===== config.mk =====
export PLATFORM = asap7
export DESIGN_NAME = k12a_lcd_ctrl
export DESIGN_NICKNAME = d
export VERILOG_FILES = /design/src/rtl/k12a_lcd_ctrl.sv
export SDC_FILE = /design/constraint.sdc
export NUM_CORES = 1
export LEC_CHECK = 0
export BUFFER_PORTS_ARGS = -buffer_cell BUFx4_ASAP7_75t_R
export CAP_MARGIN = 10
export CORE_ASPECT_RATIO = 2
export CORE_MARGIN = 2
export CORE_UTILIZATION = 51
export CORNER = TC
export CTS_BUF_LIST = BUFx4_ASAP7_75t_R BUFx8_ASAP7_75t_R
export DETAILED_ROUTE_END_ITERATION = 8
export PLACE_DENSITY_LB_ADDON = 0.05
export SETUP_SLACK_MARGIN = 15.0
export SYNTH_ARGS = -nofsm -noshare
export SYNTH_HDL_FRONTEND = slang
export SYNTH_SLANG_ARGS = --single-unit

===== constraint.sdc =====
# times in ps, capacitances in fF
create_clock -name cpu_clock -period 220 [get_ports cpu_clock]
set_input_delay 44 -clock cpu_clock [delete_from_list [all_inputs] [get_ports cpu_clock]]
set_output_delay 44 -clock cpu_clock [all_outputs]
set_load 1 [all_outputs]

===== src/rtl/k12a_lcd_ctrl.sv =====
// k12a_lcd_ctrl
// Bus sequencer for the HD44780-style character LCD on the k12a I/O bus.
// Turns single-cycle read/write requests from the I/O decoder into timed
// RS/RW/EN/DATA panel transactions. After each write it waits for the panel
// to finish executing the command. 'ready' tells the decoder when a new
// request will be taken.
//
// Ports:
//   cpu_clock      - sole clock, rising edge
//   reset          - synchronous, active-high
//   wr_req/rd_req  - request pulses, honoured only while ready=1 (write wins)
//   req_rs         - RS for the request (0 = command/status, 1 = data)
//   wr_data        - byte to write
//   ready          - idle, next request will be accepted
//   rd_data        - last byte read from the panel
//   rd_valid       - one-cycle pulse when rd_data updates
//   overrun        - one-cycle pulse when a request arrived while busy
//   lcd_rs/lcd_rw/lcd_en - panel control pins
//   lcd_data_out/lcd_data_oe - panel data drive value and its output enable
//   lcd_data_in    - panel data as sampled from the pins
module k12a_lcd_ctrl #(
  parameter int SETUP_CYCLES     = 1,
  parameter int EN_CYCLES        = 3,
  parameter int HOLD_CYCLES      = 1,
  parameter int EXEC_CYCLES      = 40,
  parameter int LONG_EXEC_CYCLES = 1600
) (
  input  logic       cpu_clock,
  input  logic       reset,
  input  logic       wr_req,
  input  logic       rd_req,
  input  logic       req_rs,
  input  logic [7:0] wr_data,
  output logic       ready,
  output logic [7:0] rd_data,
  output logic       rd_valid,
  output logic       overrun,
  output logic       lcd_rs,
  output logic       lcd_rw,
  output logic       lcd_en,
  output logic [7:0] lcd_data_out,
  output logic       lcd_data_oe,
  input  logic [7:0] lcd_data_in
);

  function automatic int max2(input int a, input int b);
    return (a > b) ? a : b;
  endfunction

  // One shared down-counter times every phase, so it must hold the longest wait.
  localparam int MAX_CYCLES = max2(max2(max2(SETUP_CYCLES, EN_CYCLES),
                                        max2(HOLD_CYCLES, EXEC_CYCLES)),
                                   LONG_EXEC_CYCLES);
  localparam int CNT_W = $clog2(MAX_CYCLES + 1);

  localparam logic [CNT_W-1:0] SETUP_LOAD     = CNT_W'(SETUP_CYCLES - 1);
  localparam logic [CNT_W-1:0] EN_LOAD        = CNT_W'(EN_CYCLES - 1);
  localparam logic [CNT_W-1:0] HOLD_LOAD      = CNT_W'(HOLD_CYCLES - 1);
  localparam logic [CNT_W-1:0] EXEC_LOAD      = CNT_W'(EXEC_CYCLES - 1);
  localparam logic [CNT_W-1:0] LONG_EXEC_LOAD = CNT_W'(LONG_EXEC_CYCLES - 1);
  localparam logic [CNT_W-1:0] CNT_ONE        = CNT_W'(1);

  typedef enum logic [2:0] {
    IDLE,
    SETUP,
    ENABLE,
    HOLD,
    EXEC
  } state_t;

  state_t           state;
  state_t           state_nxt;
  logic [CNT_W-1:0] cnt;
  logic [CNT_W-1:0] cnt_nxt;
  logic             rs_q;
  logic             rw_q;
  logic [7:0]       data_q;
  logic             req_any;
  logic             accept;
  logic             cnt_done;
  logic             long_exec;
  logic             bus_active;

  assign req_any  = wr_req | rd_req;
  assign accept   = (state == IDLE) && req_any;
  assign cnt_done = (cnt == '0);

  // Clear (0x01) and return-home (0x02/0x03) take far longer to execute than
  // any other instruction. Command 0x00 is not one of them.
  assign long_exec = !rs_q && (data_q[7:2] == 6'd0) && (data_q[1:0] != 2'd0);

  // State and phase counter register.
  always_ff @(posedge cpu_clock) begin
    if (reset) begin
      state <= IDLE;
      cnt   <= '0;
    end else begin
      state <= state_nxt;
      cnt   <= cnt_nxt;
    end
  end

  // Next-state logic: each timed phase loads the counter with its length
  // minus one on entry and moves on when the counter has run down to zero.
  // The pin values are decoded from the registered state and latched request.
  always_comb begin
    state_nxt    = state;
    cnt_nxt      = cnt;
    bus_active   = 1'b0;
    ready        = 1'b0;
    lcd_en       = 1'b0;
    case (state)
      IDLE: begin
        ready = 1'b1;
        if (req_any) begin
          state_nxt = SETUP;
          cnt_nxt   = SETUP_LOAD;
        end
      end
      SETUP: begin
        bus_active = 1'b1;
        if (cnt_done) begin
          state_nxt = ENABLE;
          cnt_nxt   = EN_LOAD;
        end else begin
          cnt_nxt = cnt - CNT_ONE;
        end
      end
      ENABLE: begin
        bus_active = 1'b1;
        lcd_en     = 1'b1;
        if (cnt_done) begin
          state_nxt = HOLD;
          cnt_nxt   = HOLD_LOAD;
        end else begin
          cnt_nxt = cnt - CNT_ONE;
        end
      end
      HOLD: begin
        bus_active = 1'b1;
        if (cnt_done) begin
          if (rw_q) begin
            state_nxt = IDLE;
            cnt_nxt   = '0;
          end else begin
            state_nxt = EXEC;
            cnt_nxt   = long_exec ? LONG_EXEC_LOAD : EXEC_LOAD;
          end
        end else begin
          cnt_nxt = cnt - CNT_ONE;
        end
      end
      EXEC: begin
        if (cnt_done) begin
          state_nxt = IDLE;
          cnt_nxt   = '0;
        end else begin
          cnt_nxt = cnt - CNT_ONE;
        end
      end
      default: begin
        state_nxt = IDLE;
        cnt_nxt   = '0;
      end
    endcase
  end

  // RS and the data byte stay on the pins after the transaction, which keeps
  // the panel inputs quiet. RW and the data drive are released outside the
  // bus phases so the panel is never driven against during EXEC.
  assign lcd_rs       = rs_q;
  assign lcd_data_out = data_q;
  assign lcd_rw       = bus_active & rw_q;
  assign lcd_data_oe  = bus_active & ~rw_q;

  // Request latch, read capture and the two status pulses. The read byte is
  // sampled on the last EN-high cycle, the point where panel data is settled.
  always_ff @(posedge cpu_clock) begin
    if (reset) begin
      rs_q     <= 1'b0;
      rw_q     <= 1'b0;
      data_q   <= 8'h00;
      rd_data  <= 8'h00;
      rd_valid <= 1'b0;
      overrun  <= 1'b0;
    end else begin
      if (accept) begin
        rs_q   <= req_rs;
        rw_q   <= ~wr_req;
        data_q <= wr_data;
      end
      if ((state == ENABLE) && cnt_done && rw_q) begin
        rd_data <= lcd_data_in;
      end
      rd_valid <= (state == HOLD) && cnt_done && rw_q;
      overrun  <= (state != IDLE) && req_any;
    end
  end

endmodule


==> metrics.sh, run 1 <==
YOSYS_WARNINGS=1
GRT_MOST_USED_LAYER='M3'
SYNTH_AREA_UM2=25.59
TIMING.FINAL.CRIT_SHARE_PCT=122.4
TRITONCTS='built'
ROUTE.DETAILED.WL_PER_INST_UM=1.733
MULTIINPUTGATEAREA_UM2=13.52
POST_DP_CELL_AREA_UM2=33.81
TIMING.SETUP.CRITICAL_PATH_CLASS='reg -> out'
P_LEAK_nW=35.26
LAYOUT_SETUP_WS_PS=-49.18
PLACE.DETAILED.INSTANCES=323
DETAIL-ROUTE-ANTENNA-NETS=0
IO-PIN-COUNT=44
DESIGN_AREA_UM2=36.68
TIMING.FINAL.SETUP_VIOLATIONS=29
GLOBAL_ROUTE.USAGE.TOTAL_PCT=5.897
CORE_AREA_UM2=47.76
DETAILEDROUTE.FIRSTITERATIONVIOLATIONS=45
SEQUENTIAL_CELL_AREA_UM2=9.944
FINAL_WEIGHTED_CONGESTION_OF_ROUTABILITY_DRIVEN_GLOBAL_PLACEMENT=0.5394
WORST_R2R_ENDPOINT='cnt[5]'
CRITPATHMAXSTAGEDELAY_PS=79
INSERTION_DELAY_PS=56
SLEW_HEADROOM_PCT=78.57
VIOLATIONS='negative setup slack'
VIA_COUNT_OF_THE_FIRST_GLOBAL_ROUTING_PASS=2072
TIMING.CRITICAL_PATH.TO_TYPE='primary output'
GRT.M4_USAGE_PCT=3.135
WORST-ENDPOINT-ARRIVAL_PS=225
DIE-AREA_UM2=126.3
FLOORPLAN.DIE.WIDTH_UM=9.008
R2R_SETUP_SLACK_PS=-25
FILLERS=256
POST_DRT_VIA_CELL_RATIO=5.905
HOLD_PATH_CLASS='in -> reg'
LAYOUT_COMMON_CELLS='BUFx4_ASAP7_75t_R, BUFx3_ASAP7_75t_R, INVx1_ASAP7_75t_R'
FINISH.CELL_COUNT_WITHOUT_FILLERS=348
MOST_COMMON_CELL_AFTER_LAYOUT_FILL_AND_TAPS_ASIDE='BUFx4_ASAP7_75t_R'
GRT_SETUP_UNREPAIRED='true'
SYNTH_ADDER_AREA_SHARE_PCT=0
FIN_CRIT_PS=269.2
FLOORPLAN.INITIALDENSITY_PCT=53.57
PLACE_WS_PS=-17.95
CLKSINKCOUNT=34
YOSYS_REGISTER_BITS=34
TIMING.REG2REG.WORST_PATH_DEPTH=5
SYN-NUM-NETS=213
COMPOUND_CELL_AREA_SHARE_OF_THE_YOSYS_NETLIST_PCT=26.72
ANTENNA_CELLS_INSERTED=0
FMAX_MHz=3715
FINALHOLDWORSTSLACK_PS=25.14
GRT_MAX_DEGREE=16
M3_TRACK_DEMAND_OVER_RESOURCE_PCT=13.92
MAX-CAP-VIOLATIONS=0
SYNTH.DISTINCT_CELLS=29
CP-STARTPOINT='state[0]'
CLOCKROOTBUFFER='BUFx4_ASAP7_75t_R'
SLOWEST_STAGE='DFFHQNx2_ASAP7_75t_R'
SYNTHESIS.AREA_PER_INSTANCE_UM2=0.1333
CELLPOWERDENSITY_nW_PER_UM2=34760
SEQ_AREA_FRAC_SYNTH_PCT=38.75
YOSYS.AREA_SHARE.XOR_XNOR_PCT=3.134
ROUTED-WL-M3_UM=343
FINALSETUPTNS_PS=-453.8
FINALHOLDVIOLATIONS=0
CRITICAL_PATH.CELL_CHAIN='NAND2x1 > BUFx3 > AND3x1 > BUFx4f'
FINAL_NET_COUNT=296
HPWLAFTERDP_UM=478.9
M4ROUTEDLENGTH_UM=63
OUTCOME='finished, violations left'
CLK_PIN_SLEW_WORST_PATHS_PS=23
TIMING_WORST_SLEW_PIN_VALUE_PS=68.57
DR_TOTAL_VIAS=2055
NETLIST_INSTANCES=192
COMBINATIONAL_FAMILY_WITH_THE_MOST_AREA_AFTER_SYNTHESIS='compound AO/OA/AOI/OAI gates'
WORSTPATHREQUIRED_PS=176
GRT_USE_M2_PCT=8.996
DETAIL_ROUTE.WIRELENGTH_UM=603
FP.DIEH_UM=14.02
CLOCK-SKEW-FINAL_PS=3.513
SETUP.WORST_PATH.START_CLASS='register'
WORST_SETUP_PATH_ENDPOINT='lcd_data_oe'
GRT_PASS1_WL_UM=960
MAX_SLEW_VIO_COUNT=0
PLACEMENT.IO_BUFFERS=43
CRITICAL_R2R_LAUNCH='state[0]'
TOTAL_GR_OVERFLOW=0
WIRELENGTH_M2_UM=171
AREA_GROWTH_PCT=43.36
NUMCTSBUFFERS=5
MAXIMUM_BUFFER_DEPTH_OF_THE_CLOCK_TREE=2
ROUTE.DETAILED.DRC=0
SYNTH-SIMPLE-AREA-SHARE_PCT=21.65
FINAL_LAYOUT_SIZE_SUFFIX_GT1_SHARE_PCT=50.72
IR_DROP_mV=17.05
CORE.ROWCOUNT=36
HTREE_LEVELS=2
DRT-PASS1-ITER-COUNT=4
WORSTPATHMAXFANOUT=5
[sequential cells by signal (all words and copies together) (netlist names)]
register / count
cnt: 11
lcd_data_out: 8
rd_data: 8
state: 3
lcd_rs: 1
overrun: 1
rd_valid: 1
rw_q: 1
[per-stage QoR]
step / utilization, % / total power (W)
after global routing: 76.80 / 0.001316
after global placement: 70.79 / 0.001005
after floorplan: - / 0.0008407
final: 76.80 / 0.001275
after detailed placement: 70.79 / 0.001017
after CTS: 75.73 / 0.001247
[cells in the mapped netlist]
cell type             instances  share of area, %
BUFx3_ASAP7_75t_R             3               1.0
AO21x1_ASAP7_75t_R           16               5.5
AND2x2_ASAP7_75t_R            4               1.4
AO31x2_ASAP7_75t_R            1              0.91
AO221x1_ASAP7_75t_R           1              0.57
OAI21x1_ASAP7_75t_R           2              0.91
AND2x4_ASAP7_75t_R            1              0.57
AND5x1_ASAP7_75t_R            2              0.91
OA211x2_ASAP7_75t_R          17               7.7
OA21x2_ASAP7_75t_R            5               2.0
AOI221x1_ASAP7_75t_R          1              0.80
DFFHQNx1_ASAP7_75t_R         34                39
OA22x2_ASAP7_75t_R            1              0.57
AO32x1_ASAP7_75t_R            2              0.91
AND4x1_ASAP7_75t_R           14               5.6
NAND3x2_ASAP7_75t_R           2               2.3
BUFx6f_ASAP7_75t_R            2               1.1
OR2x2_ASAP7_75t_R             2              0.68
INVx2_ASAP7_75t_R             1              0.23
AOI211x1_ASAP7_75t_R          8               5.5
INVx1_ASAP7_75t_R            33               5.6
NAND2x1_ASAP7_75t_R           8               2.7
AOI21x1_ASAP7_75t_R           3               1.4
BUFx2_ASAP7_75t_R             6               1.7
AND3x1_ASAP7_75t_R           13               4.4
NAND3x1_ASAP7_75t_R           2               1.3
AND5x2_ASAP7_75t_R            1               1.1
XNOR2x2_ASAP7_75t_R           5               3.1
NOR2x1_ASAP7_75t_R            2              0.68
[logic make-up (layout without fill, tap and decap cells)]
| logic type | count (synthesis) | after routing |
|---|---|---|
| buffers and inverters | 45 | 128 |
| AND/OR/NAND/NOR | 51 | 52 |
| flip-flops | 34 | 34 |
| XOR/XNOR | 5 | 5 |
| AO/OA/AOI/OAI | 57 | 57 |
[worst min-delay path by stage]
stage,slack [ps],end,startpoint,depth (start not counted)
CTS,26,lcd_data_out[5],wr_data[5],2
finish,25,lcd_data_out[5],wr_data[5],2
global placement,58,rd_data[4],rd_data[4],1
detailed placement,59,rd_data[2],rd_data[2],1
global route,23,lcd_data_out[4],wr_data[4],2
floorplan,57,rd_data[0],rd_data[0],1
[what timing repair did]
item / in CTS / in global routing
gates resized for setup: 16 / 3
cloned: 1 / 0
setup buffers: 10 / 8
endpoints found under the setup margin: 36 / 39
hold buffers: 0 / 0
pin swaps: 23 / 11
[layer usage]
layer / part of all wire [%] / up-vias
M4: 10 / 29
M6: 0 / 0
M5: 4.0 / 0
M7: 0 / -
M2: 28 / 1090
M1: - / 841
M3: 57 / 95
[power breakdown]
group / total (W) / switching (W) / internal [W]
sequential: 0.000312 / 0.0000373 / 0.000275
combinational: 0.000844 / 0.000356 / 0.000488
clock: 0.000119 / 0.0000658 / 0.0000531
total: 0.00128 / 0.000459 / 0.000816
[final cells by class]
type	count	area share (%)
inverters	34	4.134
flip-flops and latches	34	27.11
clock buffers	6	1.669
repair buffers	86	24.09
multi-input cells	114	36.84
clock inverters	2	0.4372
well taps	72	5.723
[critical path, delay by kind of cell (launching register included)]
family	cells	cell delay, ps
simple gates	2	50
buf+inv	2	40
flops	1	79
Note: power is estimated with default switching activity, not from simulation.
==> run 2, diff against run 1 <==
CORE_UTILIZATION = 50   (was 51)
PLACE_DENSITY = 0.78   (was unset)
PLACE_DENSITY_LB_ADDON = unset   (was 0.05)
==> run 2 against run 1 <==
The flow still finishes with violations (negative setup slack). Final cell count is 1.4% lower. Cell area down 0.60%. Worst setup slack improved by 3.2 ps. Register-to-register slack got worse by 5 ps. Non-clock buffer count is 5 lower. Power fell by 0.73%. Clock-buffer cell count rose by 1. Routed wire length rose by 2.8%. Die area grew 1.3%. Flip-flop and latch count stayed put. Combinational power down 2%. Critical endpoint unchanged.
==> metrics.sh, run 2 (synthesis results as in run 1) <==
OUTCOME='finished, violations left'
VIOLATIONS='negative setup slack'
FIN_CRIT_PS=266.0  # -3.202 ps
SETUP.WORST_PATH.START_CLASS='register'
TIMING.FINAL.SETUP_VIOLATIONS=34  # +17%
LAYOUT_COMMON_CELLS='BUFx4_ASAP7_75t_R, INVx1_ASAP7_75t_R, DFFHQNx1_ASAP7_75t_R'
VIA_COUNT_OF_THE_FIRST_GLOBAL_ROUTING_PASS=2071  # -0.048%
DETAIL_ROUTE.WIRELENGTH_UM=620  # +2.8%
FINALSETUPTNS_PS=-698.7  # -244.9 ps
MAXIMUM_BUFFER_DEPTH_OF_THE_CLOCK_TREE=2  # unchanged
GRT_PASS1_WL_UM=980  # +2.1%
TIMING.CRITICAL_PATH.TO_TYPE='primary output'
HPWLAFTERDP_UM=475.9  # -0.63%
ROUTE.DETAILED.WL_PER_INST_UM=1.808  # +4.3%
CORE.ROWCOUNT=36  # unchanged
AREA_GROWTH_PCT=42.51
MULTIINPUTGATEAREA_UM2=13.53  # +0.11%
FINISH.CELL_COUNT_WITHOUT_FILLERS=343  # -1.4%
MOST_COMMON_CELL_AFTER_LAYOUT_FILL_AND_TAPS_ASIDE='BUFx4_ASAP7_75t_R'
ROUTE.DETAILED.DRC=0  # unchanged
TOP_REGISTER_BY_NUMBER_OF_FLIP_FLOPS='cnt'
DIE-AREA_UM2=127.9  # +1.3%
DR_TOTAL_VIAS=2040  # -0.73%
CLK_PIN_SLEW_WORST_PATHS_PS=22  # about the same
CELLPOWERDENSITY_nW_PER_UM2=34710  # -0.14%
IR_DROP_mV=16.91  # -0.84%
SEQUENTIAL_CELL_AREA_UM2=9.944  # unchanged
IO-PIN-COUNT=44  # unchanged
CLOCKROOTBUFFER='BUFx4_ASAP7_75t_R'
LAYOUT_SETUP_WS_PS=-45.98  # +3.202 ps
FLOORPLAN.DIE.WIDTH_UM=9.058  # +0.56%
MAX_SLEW_VIO_COUNT=0  # unchanged
PLACE.DETAILED.INSTANCES=324  # +0.31%
TOTAL_GR_OVERFLOW=0  # unchanged
CORE_AREA_UM2=48.29  # +1.1%
LARGEST_REGISTER_FFS=11  # unchanged
GRT_SETUP_UNREPAIRED='true'
FINAL_NET_COUNT=291  # -1.7%
TRITONCTS='built'
GLOBAL_ROUTE.USAGE.TOTAL_PCT=6.028  # +0.13 points
WORST-ENDPOINT-ARRIVAL_PS=222  # -3 ps
TIMING_WORST_SLEW_PIN_VALUE_PS=70.78  # +2.207 ps
HTREE_LEVELS=2  # unchanged
PLACE_WS_PS=-15.17  # +2.777 ps
HOLD_PATH_CLASS='in -> reg'
FINAL_LAYOUT_SIZE_SUFFIX_GT1_SHARE_PCT=50.18  # -0.54 points
FLOORPLAN.INITIALDENSITY_PCT=52.99  # -0.58 points
DETAIL-ROUTE-ANTENNA-NETS=0  # unchanged
GRT_MAX_DEGREE=16  # unchanged
PLACEMENT.IO_BUFFERS=43  # unchanged
ROUTED-WL-M3_UM=343  # unchanged
MAX-CAP-VIOLATIONS=0  # unchanged
M4ROUTEDLENGTH_UM=83  # +32%
TIMING.SETUP.CRITICAL_PATH_CLASS='reg -> out'
CRITPATHMAXSTAGEDELAY_PS=75  # -4 ps
DETAILEDROUTE.FIRSTITERATIONVIOLATIONS=50  # +11%
ANTENNA_CELLS_INSERTED=0  # unchanged
SLEW_HEADROOM_PCT=77.88  # -0.69 points
CLOCK-SKEW-FINAL_PS=3.783  # +0.2693 ps
SLOWEST_STAGE='DFFHQNx2_ASAP7_75t_R'
CRITICAL_PATH.CELL_CHAIN='NAND2x1 > BUFx3 > AND3x1 > BUFx4f'
FP.DIEH_UM=14.12  # +0.71%
TIMING.FINAL.CRIT_SHARE_PCT=120.9  # -1.5 points
WORSTPATHREQUIRED_PS=176  # about the same
FIN_UTIL_PCT=75.51  # -1.3 points
P_LEAK_nW=34.83  # -1.2%
WIRELENGTH_M2_UM=174  # +1.8%
CLKSINKCOUNT=34  # unchanged
POST_DRT_VIA_CELL_RATIO=5.948  # +0.72%
DRT-PASS1-ITER-COUNT=3  # -1
FINALHOLDVIOLATIONS=0  # unchanged
FINAL_WEIGHTED_CONGESTION_OF_ROUTABILITY_DRIVEN_GLOBAL_PLACEMENT=0.5658  # +4.9%
FILLERS=239  # -6.6%
WORSTPATHMAXFANOUT=4  # -1
NUMCTSBUFFERS=5  # unchanged
INSERTION_DELAY_PS=55  # about the same
FMAX_MHz=3760  # +1.2%
-- run 2: cell types whose count changed in the layout (fill, tap and decap cells not counted), sizes merged --
cell / change
INV: -1
BUF: -4
-- run 2: where the power goes --
group          total (W)  internal, W  switching [W]
combinational   0.000826     0.000470       0.000356
clock           0.000127    0.0000653      0.0000614
sequential      0.000313     0.000275      0.0000376
-- run 2: final timing paths --
kind	startpoint	to	slack [ps]	depth (start not counted)
worst max-delay path	state[0]	lcd_data_oe	-46	4
worst min register to register	rd_data[1]	rd_data[1]	58	1
worst min-delay path	wr_data[3]	lcd_data_out[3]	26	2
worst max register to register	state[1]	cnt[2]	-30	8
-- run 2: what timing repair did --
action,CTS,global route
hold buffers,0,0
gates cloned,1,0
pin swaps,13,7
gates resized for setup,19,6
setup buffers,9,4
endpoints found under the setup margin,37,40
-- run 2: critical path, delay by kind of cell (launching register included) --
family	cells	cell delay [ps]
simple gates	2	51
buf+inv	2	40
flops	1	75
-- run 2: routing by layer --
| metal | track usage (%) | part of all wire, % |
|---|---|---|
| M6 | 0 | 0 |
| M7 | 0 | 0 |
| M5 | 2.018 | 2.9 |
| M3 | 14.01 | 55 |
| M2 | 9.094 | 28 |
| M4 | 3.909 | 13 |
-- run 2: cell type report --
cell class / count / share of cell area, %
repair buffers: 81 / 23.39
multi-input cells: 114 / 37.11
inverters: 34 / 4.158
clock buffers: 7 / 2.159
clock inverters: 1 / 0.1599
well taps: 72 / 5.758
flip-flops and latches: 34 / 27.27
-- run 2: through the flow --
| step | total power [W] | area, µm² | hold slack, ps |
|---|---|---|---|
| final | 0.001266 | 36.46 | 25.75 |
| after global routing | 0.001302 | 36.46 | 24.02 |
| after CTS | 0.001253 | 36.38 | 25.48 |
| after detailed placement | 0.001031 | 33.90 | 58.10 |
| after global placement | 0.001026 | 33.90 | 58.18 |
| after floorplan | 0.0008407 | 25.72 | 56.59 |
==> run 3, diff against run 2 <==
MAX_ROUTING_LAYER = M5   (was unset)
PLACE_DENSITY = unset   (was 0.78)
PLACE_DENSITY_LB_ADDON = 0.25   (was unset)
RECOVER_POWER = 50   (was unset)
==> run 3 against run 2 <==
The run still ends with negative setup slack unresolved. Die area is the same. Core utilization grew 1.5 points. Critical path depth is the same. Highest routed layer unchanged. Non-clock buffer count grew 7. Global-route usage grew 1.3 points. Flip-flop and latch count is the same. First-iteration DRC count grew 8.0%. Critical path type unchanged. Power grew 2.9%. Cell area grew 2.0%. Combinational power grew 5.0%. Via count grew 0.39%. Final cell count grew 2.0%.
==> metrics.sh, run 3 (synthesis results as in run 1) <==
GLOBAL_ROUTE.USAGE.TOTAL_PCT=7.365  # +1.3 points
CLOCKROOTBUFFER='BUFx4_ASAP7_75t_R'
MAX-CAP-VIOLATIONS=0  # unchanged
LAYOUT_COMMON_CELLS='BUFx4_ASAP7_75t_R, BUFx3_ASAP7_75t_R, DFFHQNx1_ASAP7_75t_R'
SLEW_HEADROOM_PCT=83.29  # +5.4 points
MAXIMUM_BUFFER_DEPTH_OF_THE_CLOCK_TREE=2  # unchanged
VIOLATIONS='negative setup slack'
FIN_CRIT_PS=268.1  # +2.113 ps
POST_DRT_VIA_CELL_RATIO=5.851  # -1.6%
TIMING.FINAL.CRIT_SHARE_PCT=121.9  # +0.96 points
TRITONCTS='built'
FLOORPLAN.INITIALDENSITY_PCT=52.99  # unchanged
CELLPOWERDENSITY_nW_PER_UM2=35010  # +0.86%
TIMING.SETUP.CRITICAL_PATH_CLASS='reg -> out'
AREA_GROWTH_PCT=45.36
TIMING_WORST_SLEW_PIN_VALUE_PS=53.48  # -17.30 ps
ROUTE.DETAILED.DRC=0  # unchanged
GRT_MOST_USED_LAYER='M3'
DR_TOTAL_VIAS=2048  # +0.39%
IO-PIN-COUNT=44  # unchanged
P_LEAK_nW=35.88  # +3.0%
GRT_PASS1_WL_UM=926  # -5.5%
FINALSETUPTNS_PS=-495.0  # +203.7 ps
WIRELENGTH_M2_UM=180  # +3.4%
FP.DIEH_UM=14.12  # unchanged
M3_TRACK_DEMAND_OVER_RESOURCE_PCT=13.21  # -0.80 points
FINAL_WEIGHTED_CONGESTION_OF_ROUTABILITY_DRIVEN_GLOBAL_PLACEMENT=0.5915  # +4.5%
FINALHOLDVIOLATIONS=0  # unchanged
FIN_UTIL_PCT=77.02  # +1.5 points
PLACEMENT.IO_BUFFERS=43  # unchanged
WORSTPATHREQUIRED_PS=176  # about the same
TOTAL_GR_OVERFLOW=0  # unchanged
TIMING.FINAL.SETUP_VIOLATIONS=26  # -24%
LAYOUT_SETUP_WS_PS=-48.09  # -2.113 ps
FINAL_NET_COUNT=298  # +2.4%
ROUTE.DETAILED.WL_PER_INST_UM=1.703  # -5.8%
FMAX_MHz=3730  # -0.79%
TIMING.CRITICAL_PATH.TO_TYPE='primary output'
TOP_REGISTER_BY_NUMBER_OF_FLIP_FLOPS='cnt'
WORST-ENDPOINT-ARRIVAL_PS=224  # +2 ps
MOST_COMMON_CELL_AFTER_LAYOUT_FILL_AND_TAPS_ASIDE='BUFx4_ASAP7_75t_R'
GRT_MAX_DEGREE=12  # -4
INSERTION_DELAY_PS=56  # about the same
DETAILEDROUTE.FIRSTITERATIONVIOLATIONS=54  # +8.0%
VIA_COUNT_OF_THE_FIRST_GLOBAL_ROUTING_PASS=2080  # +0.43%
HOLD_PATH_CLASS='in -> reg'
LARGEST_REGISTER_FFS=11  # unchanged
SETUP.WORST_PATH.START_CLASS='register'
GRT_USE_M2_PCT=8.643  # -0.45 points
MAX_SLEW_VIO_COUNT=0  # unchanged
FILLERS=224  # -6.3%
CLOCK-SKEW-FINAL_PS=3.798  # +0.01518 ps
ROUTED-WL-M3_UM=332  # -3.2%
NUMCTSBUFFERS=5  # unchanged
CORE.ROWCOUNT=36  # unchanged
OUTCOME='finished, violations left'
WORSTPATHMAXFANOUT=4  # unchanged
HOLD_BUFFERS=0  # unchanged
GRT_SETUP_UNREPAIRED='true'
IR_DROP_mV=16.67  # -1.4%
CLKSINKCOUNT=34  # unchanged
FINAL_LAYOUT_SIZE_SUFFIX_GT1_SHARE_PCT=52.52  # +2.3 points
GRT.M4_USAGE_PCT=3.712  # -0.20 points
ANTENNA_CELLS_INSERTED=0  # unchanged
DETAIL_ROUTE.WIRELENGTH_UM=596  # -3.9%
CORE_AREA_UM2=48.29  # unchanged
M4ROUTEDLENGTH_UM=67  # -19%
DETAIL-ROUTE-ANTENNA-NETS=0  # unchanged
HTREE_LEVELS=2  # unchanged
DIE-AREA_UM2=127.9  # unchanged
HPWLAFTERDP_UM=464.3  # -2.4%
DRT-PASS1-ITER-COUNT=4  # +1
CLK_PIN_SLEW_WORST_PATHS_PS=23  # about the same
FLOORPLAN.DIE.WIDTH_UM=9.058  # unchanged
-- run 3: final cells by class --
cell class,instances,area (µm²),share of cell area [%]
timing repair buffer,88,8.996,24.19
inverter,34,1.545,4.155
multi-input combinational,114,13.79,37.08
clock buffer,6,0.6853,1.842
tap,72,2.100,5.645
sequential,34,9.929,26.70
clock inverter,2,0.1458,0.3920
-- run 3: critical path: stages (launching register included) --
cell and delay [ps]:
DFFHQNx2_ASAP7_75t_R 76, NAND2x1_ASAP7_75t_R 26, BUFx3_ASAP7_75t_R 22, AND3x1_ASAP7_75t_R 26
BUFx4f_ASAP7_75t_R 18
-- run 3: metrics by stage --
step           setup WS, ps  cells  hold slack (ps)  cell area [µm²]  power (W)
2_1_floorplan        -18.68    192            56.59            25.72  0.0008407
3_3_place_gp         -11.36    327            58.20            34.10   0.001027
3_5_place_dp         -14.43    327            57.95            34.10   0.001031
4_1_cts              -46.76    343            25.65            36.28   0.001248
5_1_grt              -54.24    350            23.28            37.19   0.001344
6_report             -48.09    350            25.02            37.19   0.001302
-- run 3: power by group --
| part | switching, W | total [W] | leakage [nW] | internal [W] |
|---|---|---|---|---|
| Combinational | 0.000367 | 0.000867 | 27.3 | 0.000499 |
| Sequential | 0.0000355 | 0.000310 | 7.63 | 0.000274 |
| Clock | 0.0000656 | 0.000125 | 0.989 | 0.0000599 |
| Total | 0.000468 | 0.00130 | 35.9 | 0.000834 |
-- run 3: path summary, 6_finish.rpt --
check / slack (ps) / cells after the start / end / startpoint
max: -48 / 4 / lcd_rw / state[0]
min: 25 / 2 / lcd_data_out[7] / wr_data[7]
max reg2reg: -28 / 5 / cnt[5] / state[0]
min reg2reg: 58 / 1 / rd_data[1] / rd_data[1]
-- run 3: routing by layer --
metal,share of wire (%),up-vias
M7,0,-
M6,0,0
M5,2.5,0
M4,11,19
M3,56,98
M2,30,1087
M1,-,844
-- run 3: what timing repair did --
item | 4_1_cts | 5_1_grt
endpoints found under the setup margin | 36 | 39
setup buffers | 6 | 8
pin swaps | 16 | 10
gates resized for setup | 16 | 9
gates cloned | 2 | 0
